[config.mk]
export PLATFORM = ihp-sg13g2
export DESIGN_NAME = mux4_arb
export DESIGN_NICKNAME = d
export VERILOG_FILES = /design/src/rtl/mux4_arb.sv
export SDC_FILE = /design/constraint.sdc
export NUM_CORES = 1
export LEC_CHECK = 0
export BUFFER_PORTS_ARGS = -buffer_cell sg13g2_buf_2
export CORE_AREA = 18 18 81 84
export CTS_BUF_LIST = sg13g2_buf_16
export CTS_CLUSTER_SIZE = 5
export DETAILED_ROUTE_END_ITERATION = 6
export DIE_AREA = 0 0 99 102
export PLACE_DENSITY = 0.72
export SYNTH_ARGS = -nofsm -noshare
export SYNTH_HDL_FRONTEND = slang
export SYNTH_SLANG_ARGS = --single-unit
[constraint.sdc]
create_clock -name clk -period 3.35 [get_ports clk]
set_input_delay 0.8375 -clock clk [delete_from_list [all_inputs] [get_ports clk]]
set_output_delay 0.8375 -clock clk [all_outputs]
set_load 0.1 [all_outputs]
[src/rtl/mux4_arb.sv]
// rtl/mux4_arb.sv - four-channel round-robin merge with a registered output (MUX4_ARB_FIXED_PRIO_EN selects fixed priority)
module mux4_arb #(
    parameter int WIDTH = 8
) (
    input  logic             clk,
    input  logic             rst,
    input  logic [WIDTH-1:0] d0,
    input  logic [WIDTH-1:0] d1,
    input  logic [WIDTH-1:0] d2,
    input  logic [WIDTH-1:0] d3,
    input  logic [3:0]       in_valid,
    output logic [3:0]       in_ready,
    output logic [WIDTH-1:0] data,
    output logic [1:0]       selection,
    output logic             out_valid,
    input  logic             out_ready
);

    typedef enum logic {
        EMPTY = 1'b0,
        FULL  = 1'b1
    } state_t;

    state_t     state;
    state_t     next_state;
    logic       free;
    logic       accept;
    logic       grant_any;
    logic [1:0] grant_idx;
    logic [WIDTH-1:0] grant_data;

`ifndef MUX4_ARB_FIXED_PRIO_EN
    logic [1:0] last;
    logic [1:0] cand;
`endif

    // Pick the channel to offer a slot to; depends only on in_valid and the pointer
    always_comb begin
        grant_idx = 2'd0;
        grant_any = 1'b0;
`ifdef MUX4_ARB_FIXED_PRIO_EN
        // Lowest index wins: walk from 3 down so channel 0 overrides
        for (int i = 3; i >= 0; i--) begin
            if (in_valid[i]) begin
                grant_idx = 2'(i);
                grant_any = 1'b1;
            end
        end
`else
        cand = 2'd0;
        // Walk offsets 4..1 from the last winner so the nearest successor overrides
        for (int k = 3; k >= 0; k--) begin
            cand = last + 2'(k + 1);
            if (in_valid[cand]) begin
                grant_idx = cand;
                grant_any = 1'b1;
            end
        end
`endif
    end

    // Route the granted channel's word toward the output register
    always_comb begin
        case (grant_idx)
            2'd0:    grant_data = d0;
            2'd1:    grant_data = d1;
            2'd2:    grant_data = d2;
            default: grant_data = d3;
        endcase
    end

    // State register for the output stage
    always_ff @(posedge clk) begin
        if (rst) begin
            state <= EMPTY;
        end else begin
            state <= next_state;
        end
    end

    // Next-state logic: fill on acceptance, drain on consume without refill
    always_comb begin
        next_state = state;
        case (state)
            EMPTY: if (accept) next_state = FULL;
            FULL:  if (out_ready && !accept) next_state = EMPTY;
            default: next_state = EMPTY;
        endcase
    end

    // Output logic: handshake signals derived from state, out_ready and in_valid
    always_comb begin
        out_valid = (state == FULL);
        free      = (state == EMPTY) || out_ready;
        in_ready  = 4'b0000;
        if (!rst && free && grant_any) begin
            in_ready = 4'b0001 << grant_idx;
        end
        accept = |(in_ready & in_valid);
    end

    // Output word register: load on acceptance, otherwise hold
    always_ff @(posedge clk) begin
        if (rst) begin
            data      <= '0;
            selection <= 2'b00;
        end else if (accept) begin
            data      <= grant_data;
            selection <= grant_idx;
        end
    end

`ifndef MUX4_ARB_FIXED_PRIO_EN
    // Round-robin pointer: remembers the most recent winner; reset makes channel 0 first
    always_ff @(posedge clk) begin
        if (rst) begin
            last <= 2'b11;
        end else if (accept) begin
            last <= grant_idx;
        end
    end
`endif

endmodule

[ihp-sg13g2_excerpts/config.mk]
# Excerpt of ihp-sg13g2/config.mk
# A value set with ?= is a default, which the design's own settings replace.
export DONT_USE_CELLS += \
sg13g2_lgcp_1 \
sg13g2_sighold \
sg13g2_slgcp_1 \
sg13g2_dfrbp_2
export MIN_ROUTING_LAYER    ?= Metal2
export MAX_ROUTING_LAYER    ?= Metal5
[ihp-sg13g2_excerpts/tech.lef]
# Excerpt of ihp-sg13g2/lef/sg13g2_tech.lef
LAYER Metal2
  TYPE ROUTING ;
  DIRECTION VERTICAL ;
  PITCH 0.48 ;
  WIDTH 0.20 ;
END Metal2
LAYER Metal3
  TYPE ROUTING ;
  DIRECTION HORIZONTAL ;
  PITCH 0.42 ;
  WIDTH 0.20 ;
END Metal3
LAYER Metal4
  TYPE ROUTING ;
  DIRECTION VERTICAL ;
  PITCH 0.48 ;
  WIDTH 0.20 ;
END Metal4
LAYER Metal5
  TYPE ROUTING ;
  DIRECTION HORIZONTAL ;
  PITCH 0.42 ;
  WIDTH 0.20 ;
END Metal5
# Excerpt of ihp-sg13g2/lef/sg13g2_stdcell.lef
SITE CoreSite
  CLASS CORE ;
  SIZE 0.48 BY 3.78 ;
END CoreSite
[ihp-sg13g2_excerpts/setRC.tcl]
# Excerpt of ihp-sg13g2/setRC.tcl
# Resistance in kohm and capacitance in pF, per um of wire. Final timing uses extracted values instead.
set_layer_rc -layer Metal2 -resistance 2.53519E-03 -capacitance 1.69121E-04
set_layer_rc -layer Metal3 -resistance 1.54329E-03 -capacitance 1.82832E-04
set_layer_rc -layer Metal4 -resistance 6.31424E-04 -capacitance 1.66454E-04
set_layer_rc -layer Metal5 -resistance 6.84051E-04 -capacitance 8.57431E-05
set_wire_rc -signal -resistance 2.07259E-03 -capacitance 1.73072E-04
set_wire_rc -clock -resistance 2.48603E-03 -capacitance 1.44812E-04
[ihp-sg13g2_excerpts/cells.lib]
/* Parts of the Liberty data used for synthesis and timing (excerpt, values as in the source).
   Cells: for some kinds of gate, the type with the most total area after synthesis (run 1). It also
   covers part of the worst setup path after synthesis (run 1). Delay tables are given for some arcs
   of that path, cut to the rows and columns near its slews and loads. Everything else is left out.
   */
/* ihp-sg13g2/lib/sg13g2_stdcell_typ_1p20V_25C.lib */
library (sg13g2_stdcell_typ_1p20V_25C) {
  delay_model : table_lookup;
  capacitive_load_unit (1,pf);
  leakage_power_unit : "1pW";
  time_unit : "1ns";
  voltage_unit : "1V";
  nom_temperature : 25;
  nom_voltage : 1.2;
  operating_conditions (sg13g2_stdcell_typ_1p20V_25C) {
    process : 1;
    temperature : 25;
    voltage : 1.2;
  }
  lu_table_template (TIMING_DELAY_7x7ds1) {
    variable_1 : input_net_transition;
    variable_2 : total_output_net_capacitance;
  }
  cell (sg13g2_a21oi_1) {
    area : 9.072;
    pin (Y) {
      direction : "output";
      function : "!((A1*A2)+B1)";
      max_capacitance : 0.3;
      timing () {
        related_pin : "A2";
        timing_sense : negative_unate;
        timing_type : combinational;
        cell_fall (TIMING_DELAY_7x7ds1) {
          index_1 ("0.0186, 0.0966");
          index_2 ("0.001, 0.0234, 0.039");
          values ( \
            "0.0437264, 0.138243, 0.202253", \
            "0.0725252, 0.175583, 0.240124" \
          );
        }
      }
    }
    pin (A1) {
      direction : "input";
      capacitance : 0.00301392;
    }
    pin (A2) {
      direction : "input";
      capacitance : 0.00304949;
    }
    pin (B1) {
      direction : "input";
      capacitance : 0.00287829;
    }
  }
  cell (sg13g2_buf_16) {
    area : 45.36;
    cell_leakage_power : 1385.39;
    pin (X) {
      direction : "output";
      function : "A";
      max_capacitance : 4.8;
      timing () {
        related_pin : "A";
        timing_sense : positive_unate;
        timing_type : combinational;
        cell_fall (TIMING_DELAY_7x7ds1) {
          index_1 ("0.0186, 0.0966");
          index_2 ("0.001, 0.3744, 0.624");
          values ( \
            "0.0631229, 0.12956, 0.165312", \
            "0.100157, 0.167888, 0.203552" \
          );
        }
      }
    }
    pin (A) {
      direction : "input";
      capacitance : 0.0170499;
    }
  }
  cell (sg13g2_buf_4) {
    area : 14.5152;
    pin (X) {
      direction : "output";
      function : "A";
      max_capacitance : 1.2;
      timing () {
        related_pin : "A";
        timing_sense : positive_unate;
        timing_type : combinational;
        cell_fall (TIMING_DELAY_7x7ds1) {
          index_1 ("0.0186, 0.0966, 0.174");
          index_2 ("0.001, 0.0936, 0.156");
          values ( \
            "0.0624446, 0.126646, 0.162059", \
            "0.0998451, 0.165055, 0.200625", \
            "0.124525, 0.191821, 0.227359" \
          );
        }
      }
    }
    pin (A) {
      direction : "input";
      capacitance : 0.00370215;
    }
  }
  cell (sg13g2_dfrbpq_1) {
    area : 48.9888;
    cell_leakage_power : 510.516;
    pin (Q) {
      direction : "output";
      function : "IQ";
      max_capacitance : 0.3;
    }
    pin (CLK) {
      direction : "input";
      capacitance : 0.00276968;
    }
    pin (D) {
      direction : "input";
      capacitance : 0.00141962;
    }
    pin (RESET_B) {
      direction : "input";
      capacitance : 0.00508666;
    }
    ff (IQ,IQN) {
      clear : "RESET_B'";
      clocked_on : "CLK";
      next_state : "D";
    }
  }
  cell (sg13g2_mux4_1) {
    area : 38.1024;
    cell_leakage_power : 464.975;
    pin (X) {
      direction : "output";
      function : "(A0*(!S0*!S1))+(A1*(S0*!S1))+(A2*(!S0*S1))+(A3*(S0*S1))";
      max_capacitance : 0.3;
    }
    pin (A0) {
      direction : "input";
      capacitance : 0.0027824;
    }
    pin (A1) {
      direction : "input";
      capacitance : 0.00275974;
    }
    pin (A2) {
      direction : "input";
      capacitance : 0.00278105;
    }
    pin (A3) {
      direction : "input";
      capacitance : 0.00284281;
    }
    pin (S0) {
      direction : "input";
      capacitance : 0.00824878;
    }
    pin (S1) {
      direction : "input";
      capacitance : 0.00501805;
    }
  }
  cell (sg13g2_nor2b_1) {
    area : 9.072;
    cell_leakage_power : 130.258;
    pin (Y) {
      direction : "output";
      function : "!(A+!B_N)";
      max_capacitance : 0.3;
    }
    pin (A) {
      direction : "input";
      capacitance : 0.00292348;
    }
    pin (B_N) {
      direction : "input";
      capacitance : 0.00226593;
    }
  }
  cell (sg13g2_nor3_1) {
    area : 9.072;
    pin (Y) {
      direction : "output";
      function : "!(A+B+C)";
      max_capacitance : 0.3;
      timing () {
        related_pin : "C";
        timing_sense : negative_unate;
        timing_type : combinational;
        cell_rise (TIMING_DELAY_7x7ds1) {
          index_1 ("0.0186, 0.0966");
          index_2 ("0.0648, 0.108, 0.18");
          values ( \
            "0.618077, 0.995398, 1.62475", \
            "0.648649, 1.02742, 1.6559" \
          );
        }
      }
    }
    pin (A) {
      direction : "input";
      capacitance : 0.00301098;
    }
    pin (B) {
      direction : "input";
      capacitance : 0.00302226;
    }
    pin (C) {
      direction : "input";
      capacitance : 0.00289876;
    }
  }
  cell (sg13g2_o21ai_1) {
    area : 9.072;
    pin (Y) {
      direction : "output";
      function : "!((A1+A2)*B1)";
      max_capacitance : 0.3;
      timing () {
        related_pin : "A1";
        timing_sense : negative_unate;
        timing_type : combinational;
        cell_rise (TIMING_DELAY_7x7ds1) {
          index_1 ("0.0186, 0.0966");
          index_2 ("0.001, 0.0234");
          values ( \
            "0.0668415, 0.223627", \
            "0.0953483, 0.256032" \
          );
        }
      }
    }
    pin (A1) {
      direction : "input";
      capacitance : 0.00337155;
    }
    pin (A2) {
      direction : "input";
      capacitance : 0.0033406;
    }
    pin (B1) {
      direction : "input";
      capacitance : 0.00320963;
    }
  }
  cell (sg13g2_or3_1) {
    area : 12.7008;
    pin (X) {
      direction : "output";
      function : "(A+B+C)";
      max_capacitance : 0.3;
      timing () {
        related_pin : "B";
        timing_sense : positive_unate;
        timing_type : combinational;
        cell_fall (TIMING_DELAY_7x7ds1) {
          index_1 ("0.0186, 0.0966");
          index_2 ("0.001, 0.0234");
          values ( \
            "0.128107, 0.203094", \
            "0.156272, 0.231527" \
          );
        }
      }
    }
    pin (A) {
      direction : "input";
      capacitance : 0.00259423;
    }
    pin (B) {
      direction : "input";
      capacitance : 0.00252763;
    }
    pin (C) {
      direction : "input";
      capacitance : 0.00240308;
    }
  }
}
After elaboration in Yosys (flattened, before gate mapping)
Cells that the tools add are included.

Register bits after elaboration: 13. Latch bits: 0. Memory bits (writable): 0. ROM bits: 0. Input port bits: 39. Output and inout port bits: 15. Logic and storage cells: 45. Memories kept: 0.

$add $sub $neg: 3. Multiply operators: 0. Divide/modulo/power cells: 0. $lt $le $gt $ge: 4. Equal/unequal tests: 2. Shift-type cells: 1. Mux-type cells: 21. Bitwise operators: 2. Reduce and logical (&&, ||, !) cells: 8.

Operators by type and width (count): 8-bit case mux with 3 select lines (1); 2-bit by 3-bit less-than comparator with 1-bit output (second input constant) (4); 1-bit two-way mux (10); 1-bit binary-select mux with 2-bit select (4); 2-bit two-way mux (4); 2-bit adder (second input constant) (2); 4-bit AND (1); 4-bit two-way mux (1); 4-bit OR reduction (1); 1-bit by 2-bit << shifter with 4-bit output (first input constant) (1); 1-bit logical AND (3); 2-bit by 1-bit adder with 2-bit output (second input constant) (1); 2-bit by 1-bit equality test with 1-bit output (second input constant) (1); 2-bit equality test (second input constant) (1); 1-bit logical NOT (2); 2-bit logical NOT (1); 1-bit case mux with 2 select lines (1); 1-bit logical OR (1); 1-bit inverter (1).

Depth between registers and ports, before layout
Gate-level depths: netlist (run 1).

Depth in word-level cells: 14. Gate-level depth with buffers: 7. Gate-level depth less buffers: 5.

Least setup slack after synthesis (run 1)
OpenSTA, ideal clock, no wires.

Path type: input port to output port. Start: input in_valid[1]. End: output in_ready[2]. Data arrival time: 2.231 ns. Data required time: 2.513 ns. Slack: 0.281 ns. Stages on the path: 6. Buffers on the path: 2. Cells stage by stage: o21ai_1 -> a21oi_1 -> or3_1 -> buf_4 -> buf_16 -> nor3_1.

Longest elaborated chain between the ends: 8.

Ends and longest elaborated chain: start, declared (RTL line 11) `input logic [3:0] in_valid,`; 1-bit binary-select mux with 2-bit select (RTL line 54) `if (in_valid[cand]) begin`; 1-bit two-way mux (not written as such) (RTL line 54); 2-bit two-way mux / 1-bit two-way mux (equally long branches) (4 in series) (RTL line 54); 1-bit by 2-bit << shifter with 4-bit output / 1-bit logical AND (equally long branches) (RTL line 97, 96); 4-bit two-way mux * (RTL line 96) `if (!rst && free && grant_any) begin`; end, declared (RTL line 12) `output logic [3:0] in_ready,`.

Every way passes the cells marked *; elsewhere a longest branch is shown, timed or not. The select of a mux whose other input is x is not followed.

Worst setup path in the final report (run 1)
Start: input in_valid[1]. End: output in_ready[1].

Same word-level chain as after synthesis.

The excerpt's cells in the synthesized netlist (run 1)
Cells by type: dfrbpq_1 (count 13, total area 636.9 um^2); mux4_1 (count 8, total area 304.8 um^2); nor2b_1 (count 12, total area 108.9 um^2); buf_16 (count 1, total area 45.4 um^2); a21oi_1 (count 4, total area 36.3 um^2); nor3_1 (count 4, total area 36.3 um^2); buf_4 (count 2, total area 29.0 um^2); o21ai_1 (count 3, total area 27.2 um^2); or3_1 (count 2, total area 25.4 um^2); other types (11) (count 30, total area 339.2 um^2); all cells (count 79, total area 1589.3 um^2).

Worst setup path after synthesis (run 1), arc by arc
OpenSTA, ideal clock, no wires.

Path type: input port to output port. Input arrival: 0.8375 ns.

Arc by arc: o21ai_1 (arc A1->Y, edge in and out fall->rise, slew at the input 0.0000 ns, fanout 1, load capacitance 0.0031 pF, cell delay 0.0746 ns, output arrival 0.9121 ns); a21oi_1 (arc A2->Y, edge in and out rise->fall, slew at the input 0.0661 ns, fanout 1, load capacitance 0.0025 pF, cell delay 0.0679 ns, output arrival 0.9800 ns); or3_1 (arc B->X, edge in and out fall->fall, slew at the input 0.0405 ns, fanout 1, load capacitance 0.0036 pF, cell delay 0.1446 ns, output arrival 1.1246 ns); buf_4 (arc A->X, edge in and out fall->fall, slew at the input 0.0361 ns, fanout 4, load capacitance 0.0368 pF, cell delay 0.0957 ns, output arrival 1.2203 ns); buf_16 (arc A->X, edge in and out fall->fall, slew at the input 0.0428 ns, fanout 10, load capacitance 0.0459 pF, cell delay 0.0827 ns, output arrival 1.3030 ns); nor3_1 (arc C->Y, edge in and out fall->rise, slew at the input 0.0253 ns, fanout 1, load capacitance 0.1000 pF, cell delay 0.9283 ns, output arrival 2.2312 ns).

Data arrival time: 2.2312 ns. Data required time: 2.5125 ns. Slack: 0.2813 ns.

==> results of run 1 <==
-- worst min path at each step --
stage	startpoint	slack, ns	to	depth (start not counted)
5_1_grt	selection[0]	0.33	selection[0]	2
3_5_place_dp	selection[0]	0.30	selection[0]	2
4_1_cts	selection[0]	0.32	selection[0]	2
2_1_floorplan	last[0]	0.29	last[0]	2
3_3_place_gp	selection[0]	0.31	selection[0]	2
6_report	selection[0]	0.31	selection[0]	2
-- metal layers --
metal | vias to the layer above | wire length (µm) | share of wire (%)
Metal4 | 0 | 71 | 2.0
Metal3 | 4 | 1360 | 38
Metal5 | - | 0 | 0
Metal1 | 427 | - | -
Metal2 | 305 | 2180 | 60
-- final cells by class --
class | count | area, µm² | area share (%)
timing repair buffer | 58 | 517 | 23.1
clock buffer | 3 | 136 | 6.09
clock inverter | 1 | 5.44 | 0.244
inverter | 3 | 16.3 | 0.731
tie | 13 | 94.3 | 4.22
multi-input combinational | 56 | 829 | 37.1
sequential | 13 | 637 | 28.5
-- per-stage QoR --
stage	power, mW	setup WS [ns]	util [%]
after CTS	0.637	0.708	55.7
after global routing	0.654	0.630	55.7
after detailed placement	0.459	0.713	52.2
after global placement	0.456	0.732	52.2
final	0.632	0.709	55.7
after floorplan	0.424	0.281	-
-- critical path, delay by kind of cell --
kind	cells	cell delay [ns]
buffers and inverters	3	0.53
AO/OA/AOI/OAI	2	0.16
AND/OR/NAND/NOR	2	0.29
-- power by group --
part | internal, mW | total, mW | switching, mW
Combinational | 0.0830 | 0.210 | 0.127
Clock | 0.131 | 0.176 | 0.0443
Sequential | 0.239 | 0.246 | 0.00765
Total | 0.453 | 0.632 | 0.179
-- cell usage after synthesis --
cell and number:
nor2_1 5, and3_1 2, buf_16 1, nor3_1 4
a21oi_1 4, nor2b_1 12, nor4_1 1, tiehi 1
or3_1 2, inv_1 3, buf_2 2, dfrbpq_1 13
buf_4 2, nand2_1 2, mux2_1 9, nand2b_1 2
a22oi_1 2, o21ai_1 3, mux4_1 8, buf_1 1
-- cell families (layout without fill, tap and decap cells) --
kind of cell	Yosys count	after routing	share of synthesized area, %
AOI/OAI and AO/OA	9	9	5.36
buffers and inverters	9	65	7.31
DFF	13	13	40.1
muxes	17	17	29.5
other	1	13	0.457
and+or+nand+nor	30	30	17.4
-- registers in the layout, summed over array words and instances (netlist names) --
signal	flops
selection	2
out_valid	1
data	8
last	2
==> metrics.cfg, run 1 <==
[status]
status=finished, final reports clean

[routing]
vias=736
drtIter0Drc=50
drt_first_pass_iters=4
ant_nets=0
avgViaCountPerCell=5.01
wl_um=3610
route.detailed.wl_per_inst_um=24.6
drc=0

[layout]
finish.instance_area_um2=2240
final_common_cell=buf_2
final-instance-count-excl-fill=147
nets=187
layout-drive-gt1-share_pct=38.1
nFillCells=236
layout.cells.most_common_list=buf_2 (53), dfrbpq_1 (13), tiehi (13)
n_antenna_cell=0
area_growth_pct=40.6

[placed_design]
place_area_um2=2090
gp_congestion=0.532
post-dp-hpwl_um=3100
port_buffers=53
post-place-cells=143

[logic_synthesis]
synth_top_area_cell=dfrbpq_1
syn_area_um2=1590
synth_top_area_share_pct=40.1
ys_seq_area_share_pct=40.1
netlist_instances=79
synthTopCellsByArea=dfrbpq_1 (40%), mux4_1 (19%), mux2_1 (10%)
yosys_warnings=1
syn_area_per_cell_um2=20.1
ys_seq_elements=13
synth.distinct_cells=20

[setup_path]
reg2reg_depth=6
startpoint=in_valid[1]
startpoint_type=input port
reg2reg_from=last[1]
reg2reg_slack_ns=1.93
max_stage_delay_ns=0.23
worstSetupPathType=in -> out
crit_required_ns=2.51
reg2reg_to=data[4]
end_kind=primary output
path_max_fanout=8
cp_cell_sequence=buf_2 > nor2b_1 > a21oi_1 > o21ai_1 > buf_1 > and3_1 > buf_2
cp.arrival_ns=1.80
cp_slowest_cell=buf_1
cpMostUsedCell=buf_2
critical_path.endpoint=in_ready[1]

[floorplan]
coreArea_um2=4010
rows=17
dieArea_um2=10100
ios=54
tapCellCount=0
die-width_um=99
initial_utilization_pct=39.6
fp.dieH_um=102

[sta]
rsz0062_at_grt=no
setup_violations=0
max_freq_mhz=379
worst_pin_slew_ns=0.287
drv_fanout=0
fin_skew_ns=0.000706
slew_headroom_pct=88.5
holdWs_ns=0.314
fin_setup_tns_ns=0
drv_slew=0
period_share_pct=78.8
hold_viol=0
fin_crit_ns=2.64

[flow_run]
drv_cap=0

[global_routing]
use_metal2_pct=14.0
grt.total_usage_pct=5.07
grt_pass1_wl_um=5310
grt-ovfl-total=0
busiest_layer=Metal2
grt_pass1_vias=797
antenna_found_initial=0
grt_max_degree=9
metal3_usage_pct=6.99
use_metal4_pct=0

[worst_hold_path]
hold_path.class=reg -> reg

[clock_network]
cts_sinks=13
insertion_delay_ns=0.12
cts_setup_buffers=0
clk_pin_slew_ns=0.02
cts_max_level=1
cts_tree=done
cts_made_buffers=3
cts_root_buffer=buf_16
hold_buffers=0
cts-resized-gates=0
clockBufferDepth=2

[pwr]
power.density_nw_per_um2=283
p_leak_nw=125
vdd_drop_max_mv=1.06

Power figures use the tool's default switching activity.
==> inputs of run 2 (changes only) <==
==> constraint.sdc (replaced) <==
create_clock -name clk -period 2.7 [get_ports clk]
set_input_delay 0.675 -clock clk [delete_from_list [all_inputs] [get_ports clk]]
set_output_delay 0.675 -clock clk [all_outputs]
set_load 0.1 [all_outputs]
==> metrics.cfg, run 2 (synthesis gave the netlist of run 1 again) <==
[status]
status=finished, final reports clean  ; unchanged

[global_routing]
grt_pass1_wl_um=5690  ; was 5310 µm
grt.total_usage_pct=5.42  ; was 5.07%
grt_max_degree=9  ; unchanged
grt_pass1_vias=839  ; was 797
antenna_found_initial=0  ; unchanged
grt-ovfl-total=0  ; unchanged

[pwr]
total_power_mw=0.789  ; was 0.632 mW
power.density_nw_per_um2=349  ; was 283 nW/µm²
p_leak_nw=125  ; about the same
vdd_drop_max_mv=2.85  ; was 1.06 mV

[sta]
fin_crit_ns=2.33
setup_violations=0  ; unchanged
max_freq_mhz=428
rsz0062_at_grt=no  ; unchanged
fin_setup_tns_ns=0  ; unchanged
hold_viol=0  ; unchanged
fin_skew_ns=0.00141  ; was 0.000706 ns
drv_slew=0  ; unchanged
slew_headroom_pct=87.6  ; was 88.5%
worst_pin_slew_ns=0.311  ; was 0.287 ns
period_share_pct=86.4
drv_fanout=0  ; unchanged

[layout]
nets=188  ; was 187
area_growth_pct=42.0  ; was 40.6%
final-seq-area_um2=637  ; unchanged
final_common_cell=buf_2  ; unchanged
multiInputGateArea_um2=844  ; was 829 µm²
final_util_pct=56.3  ; was 55.7%
layout-drive-gt1-share_pct=39.2  ; was 38.1%
top_register=data  ; unchanged
reg_top3=data (8), last (2), selection (2)  ; unchanged
nFillCells=224  ; was 236
layout.cells.most_common_list=buf_2 (53), dfrbpq_1 (13), tiehi (13)  ; unchanged
final-instance-count-excl-fill=148  ; was 147
n_antenna_cell=0  ; unchanged
largest_reg_flops=8  ; unchanged
finish.instance_area_um2=2260  ; was 2240 µm²

[floorplan]
dieArea_um2=10100  ; unchanged
die-width_um=99  ; unchanged
initial_utilization_pct=39.6  ; unchanged
coreArea_um2=4010  ; unchanged
fp.dieH_um=102  ; unchanged
tapCellCount=0  ; unchanged
rows=17  ; unchanged
ios=54  ; unchanged

[routing]
wl_um=3730  ; was 3610 µm
ant_nets=0  ; unchanged
avgViaCountPerCell=5.05  ; was 5.01
drc=0  ; unchanged
drtIter0Drc=43  ; was 50
vias=747  ; was 736
route.detailed.wl_per_inst_um=25.2  ; was 24.6 µm
drt_first_pass_iters=4  ; unchanged

[worst_hold_path]
min_path_cells=2  ; unchanged
hold_path.class=reg -> reg  ; unchanged

[clock_network]
clockBufferDepth=2  ; unchanged
cts_root_buffer=buf_16  ; unchanged
cts_made_buffers=3  ; unchanged
hold_buffers=0  ; unchanged
clk_pin_slew_ns=0.02  ; about the same
cts_sinks=13  ; unchanged
cts_max_level=1  ; unchanged
cts_tree=done  ; unchanged
cts_setup_buffers=0  ; unchanged
cts-resized-gates=0  ; unchanged
insertion_delay_ns=0.12  ; about the same

[setup_path]
startpoint_type=input port  ; unchanged
reg2reg_depth=7  ; was 6
cp.arrival_ns=1.66  ; was 1.80 ns
worstSetupPathType=in -> out  ; unchanged
crit_required_ns=2.03  ; was 2.51 ns
path_max_fanout=8  ; unchanged
end_kind=primary output  ; unchanged

[placed_design]
port_buffers=53  ; unchanged
gp_congestion=0.524  ; was 0.532
place_area_um2=2120  ; was 2090 µm²
post-place-cells=144  ; was 143
post-dp-hpwl_um=3250  ; was 3100 µm

[flow_run]
drv_cap=0  ; unchanged

==> run 2: cell types whose count changed in the layout (fill, tap and decap cells not counted), sizes merged <==
cell  before  now
buf       61   62
==> run 2: area by class of cell <==
cell class / count / area share [%]
multi-input combinational: 56 / 37.4
timing repair buffer: 59 / 23.2
inverter: 3 / 0.723
tie: 13 / 4.18
sequential: 13 / 28.2
clock inverter: 1 / 0.241
clock buffer: 3 / 6.03
==> run 2: power by group <==
part	internal, mW	switching, mW
clock network	0.163	0.0561
registers	0.296	0.00993
logic	0.103	0.160
==> run 2: worst paths after layout <==
kind | from | endpoint | slack (ns)
worst max-delay path | in_valid[1] | in_ready[3] | 0.37
worst min-delay path | selection[0] | selection[0] | 0.31
worst max register to register | last[1] | data[6] | 1.21
worst min register to register | selection[0] | selection[0] | 0.31
==> run 2: stage by stage <==
step	hold slack [ns]	setup WS (ns)
final	0.308	0.366
after global routing	0.326	0.308
after CTS	0.310	0.382
after detailed placement	0.303	0.373
after global placement	0.298	0.401
after floorplan	0.290	0.394
==> run 2: metal layers <==
layer	track usage (%)	wire length [µm]	vias up
Metal4	0	42	0
Metal5	0	0	-
Metal1	-	-	433
Metal3	6.99	1350	6
Metal2	15.6	2340	308
==> run 2: worst max-delay path, cell delays in order <==
cell and delay [ns]:
buf_2 0.08, o21ai_1 0.10, a21oi_1 0.08, or3_1 0.29, inv_1 0.09, and3_1 0.13, buf_2 0.22
==> inputs of run 3 (changes only) <==
==> config.mk (replaced) <==
export PLATFORM = ihp-sg13g2
export DESIGN_NAME = mux4_arb
export DESIGN_NICKNAME = d
export VERILOG_FILES = /design/src/rtl/mux4_arb.sv
export SDC_FILE = /design/constraint.sdc
export NUM_CORES = 1
export LEC_CHECK = 0
export ABC_AREA = 1
export BUFFER_PORTS_ARGS = -buffer_cell sg13g2_buf_2
export CORE_UTILIZATION = 45
export CTS_BUF_LIST = sg13g2_buf_16
export CTS_CLUSTER_SIZE = 5
export DETAILED_ROUTE_END_ITERATION = 6
export PLACE_DENSITY = 0.74
export SYNTH_ARGS = -nofsm -noshare
export SYNTH_HDL_FRONTEND = slang
export SYNTH_SLANG_ARGS = --single-unit
==> metrics.cfg, run 3 <==
[routing]
drc=0  ; unchanged
avgViaCountPerCell=4.88  ; was 5.05
route.detailed.wl_per_inst_um=19.5  ; was 25.2 µm
drtIter0Drc=25  ; was 43
routed-wl-metal3_um=2260  ; was 1350 µm
drt_first_pass_iters=4  ; unchanged
vias=1161  ; was 747
ant_nets=0  ; unchanged
wl_um=4640  ; was 3730 µm
routed-wl-metal4_um=36  ; was 42 µm
routed.top_layer=Metal4  ; unchanged
metal2_length_um=2340  ; about the same

[sta]
max_freq_mhz=418  ; was 428 MHz
period_share_pct=88.5  ; was 86.4%
fin_skew_ns=0.00103  ; was 0.00141 ns
setup_violations=0  ; unchanged
drv_slew=0  ; unchanged
setup_ws_ns=0.310  ; was 0.366 ns
hold_viol=0  ; unchanged
worst_pin_slew_ns=0.220  ; was 0.311 ns
slew_headroom_pct=91.2  ; was 87.6%
fin_crit_ns=2.39  ; was 2.33 ns
drv_fanout=0  ; unchanged
fin_setup_tns_ns=0  ; unchanged
rsz0062_at_grt=no  ; unchanged

[setup_path]
cp_slowest_cell=buf_2  ; was or3_1
path_max_fanout=8  ; unchanged
worstSetupPathType=in -> out  ; unchanged
critPathTopFamily=simple AND/OR/NAND/NOR gates  ; unchanged
cp_cell_sequence=buf_2 > inv_1 > nor2_2 > nor2_2 > nand2_1 > nand3_1 > nand2_2 > nand2_1 > nand2_2 > nand2_1 > nor2_1 > buf_2  ; was buf_2 > o21ai_1 > a21oi_1 > or3_1 > inv_1 > and3_1 > buf_2
cp.arrival_ns=1.71  ; was 1.66 ns
startpoint=in_valid[1]  ; unchanged
crit_buf_inv=3  ; unchanged
startpoint_type=input port  ; unchanged
crit_required_ns=2.03  ; about the same
max_stage_delay_ns=0.22  ; was 0.29 ns
cpMostUsedCell=nand2_1  ; was buf_2
end_kind=primary output  ; unchanged
reg2reg_from=last[0]  ; was last[1]

[layout]
top_register=data  ; unchanged
final-seq-area_um2=637  ; unchanged
nFillCells=261  ; was 224
final-instance-count-excl-fill=238  ; was 148
multiInputGateArea_um2=1160  ; was 844 µm²
reg_top3=data (8), last (2), selection (2)  ; unchanged
largest_reg_flops=8  ; unchanged
layout-drive-gt1-share_pct=34.5  ; was 39.2%
finish.instance_area_um2=2720  ; was 2260 µm²
nets=278  ; was 188
area_growth_pct=33.7  ; was 42.0%
n_antenna_cell=0  ; unchanged
final_common_cell=buf_2  ; unchanged
layout.cells.most_common_list=buf_2 (52), nand2_1 (49), nand3_1 (20)  ; was buf_2 (53), dfrbpq_1 (13), tiehi (13)

[pwr]
p_leak_nw=111  ; was 125 nW
power.density_nw_per_um2=616  ; was 349 nW/µm²
total_power_mw=1.67  ; was 0.789 mW
vdd_drop_max_mv=5.87  ; was 2.85 mV

[clock_network]
clockBufferDepth=2  ; unchanged
cts_tree=done  ; unchanged
cts_setup_buffers=0  ; unchanged
clk_pin_slew_ns=0.02  ; about the same
cts_made_buffers=3  ; unchanged
cts-resized-gates=0  ; unchanged
insertion_delay_ns=0.12  ; about the same
cts_root_buffer=buf_16  ; unchanged
hold_buffers=0  ; unchanged
cts_max_level=1  ; unchanged
cts_sinks=13  ; unchanged

[logic_synthesis]
synthTopCellsByArea=dfrbpq_1 (31%), nand2_1 (18%), nand3_1 (8.9%)  ; was dfrbpq_1 (40%), mux4_1 (19%), mux2_1 (10%)
synth-compound-area-share_pct=6.70  ; was 5.36%
yosys.cell_count.top_type=nand2_1  ; was dfrbpq_1
syn_area_um2=2030  ; was 1590 µm²
synth_comb_area_leader=simple AND/OR/NAND/NOR gates  ; was multiplexers
synth_top_area_share_pct=31.3  ; was 40.1%
synth_ff_type=dfrbpq_1  ; unchanged
ys_seq_area_share_pct=31.3  ; was 40.1%
yosys-top-cells-count=nand2_1 (49), nand3_1 (20), inv_1 (16)  ; was dfrbpq_1 (13), nor2b_1 (12), mux2_1 (9)
synthMuxAreaShare_pct=0  ; was 29.5%
synth-simple-area-share_pct=49.6  ; was 17.4%
synth_top_area_cell=dfrbpq_1  ; unchanged
synth.distinct_cells=22  ; was 20
syn_area_per_cell_um2=12.2  ; was 20.1 µm²
synth-xor-area-share_pct=0.714  ; was 0%
netlist_instances=167  ; was 79
yosys_warnings=1  ; unchanged
ys_seq_elements=13  ; unchanged

[placed_design]
place_area_um2=2580  ; was 2120 µm²
gp_congestion=0.549  ; was 0.524
dp_slack_ns=0.322  ; was 0.373 ns
post-dp-hpwl_um=3850  ; was 3250 µm
post-place-cells=234  ; was 144
port_buffers=53  ; unchanged

[floorplan]
fp.dieH_um=102  ; about the same
dieArea_um2=10400  ; was 10,100 µm²
ios=54  ; unchanged
die-width_um=102  ; was 99 µm
tapCellCount=0  ; unchanged
coreArea_um2=4290  ; was 4010 µm²
rows=17  ; unchanged
initial_utilization_pct=47.4  ; was 39.6%

[global_routing]
grt_pass1_vias=1229  ; was 839
grt-ovfl-total=0  ; unchanged
grt.total_usage_pct=6.25  ; was 5.42%
antenna_found_initial=0  ; unchanged
grt_max_degree=9  ; unchanged
grt_pass1_wl_um=7270  ; was 5690 µm

[worst_hold_path]
hp-start=selection[1]  ; was selection[0]
hold_path.class=reg -> reg  ; unchanged

[flow_run]
drv_cap=0  ; unchanged

[status]
status=finished, final reports clean  ; unchanged

run 3: power by group:
group / internal [mW] / switching [mW]
Sequential: 0.353 / 0.0255
Combinational: 0.315 / 0.758
Clock: 0.163 / 0.0591
Total: 0.831 / 0.843
run 3: cell families (layout without fill, tap and decap cells):
family                 after synthesis  in the layout
AND/OR/NAND/NOR                    113            113
buffers and inverters               24             83
AO/OA/AOI/OAI                       15             15
flip-flops                          13             13
other                                1             13
XOR/XNOR                             1              1
run 3: worst paths after layout:
path | end | slack (ns) | cells after the start
min | selection[1] | 0.30 | 2
min reg2reg | selection[1] | 0.30 | 2
max | in_ready[1] | 0.31 | 12
max reg2reg | data[3] | 0.84 | 14
run 3: per-layer routing:
metal   up-vias  GRT usage (%)
Metal1      661              -
Metal2      494           14.9
Metal3        6           10.7
Metal5        -              0
Metal4        0              0
run 3: tightest hold or removal path: stages, from the launching register on:
cell      delay (ns)
dfrbpq_1        0.17
nand2_1         0.04
a21oi_1         0.05
run 3: final cells by class:
cell class,count,share of cell area (%)
multi-input combinational,129,42.9
clock buffer,3,5.01
clock inverter,1,0.200
tie,13,3.47
inverter,17,3.60
sequential,13,23.4
timing repair buffer,62,21.4
run 3: through the flow:
stage	util (%)	hold WS [ns]
after global routing	63.4	0.319
after CTS	63.4	0.309
after global placement	60.1	0.296
after detailed placement	60.1	0.303
final	63.4	0.305
after floorplan	-	0.342
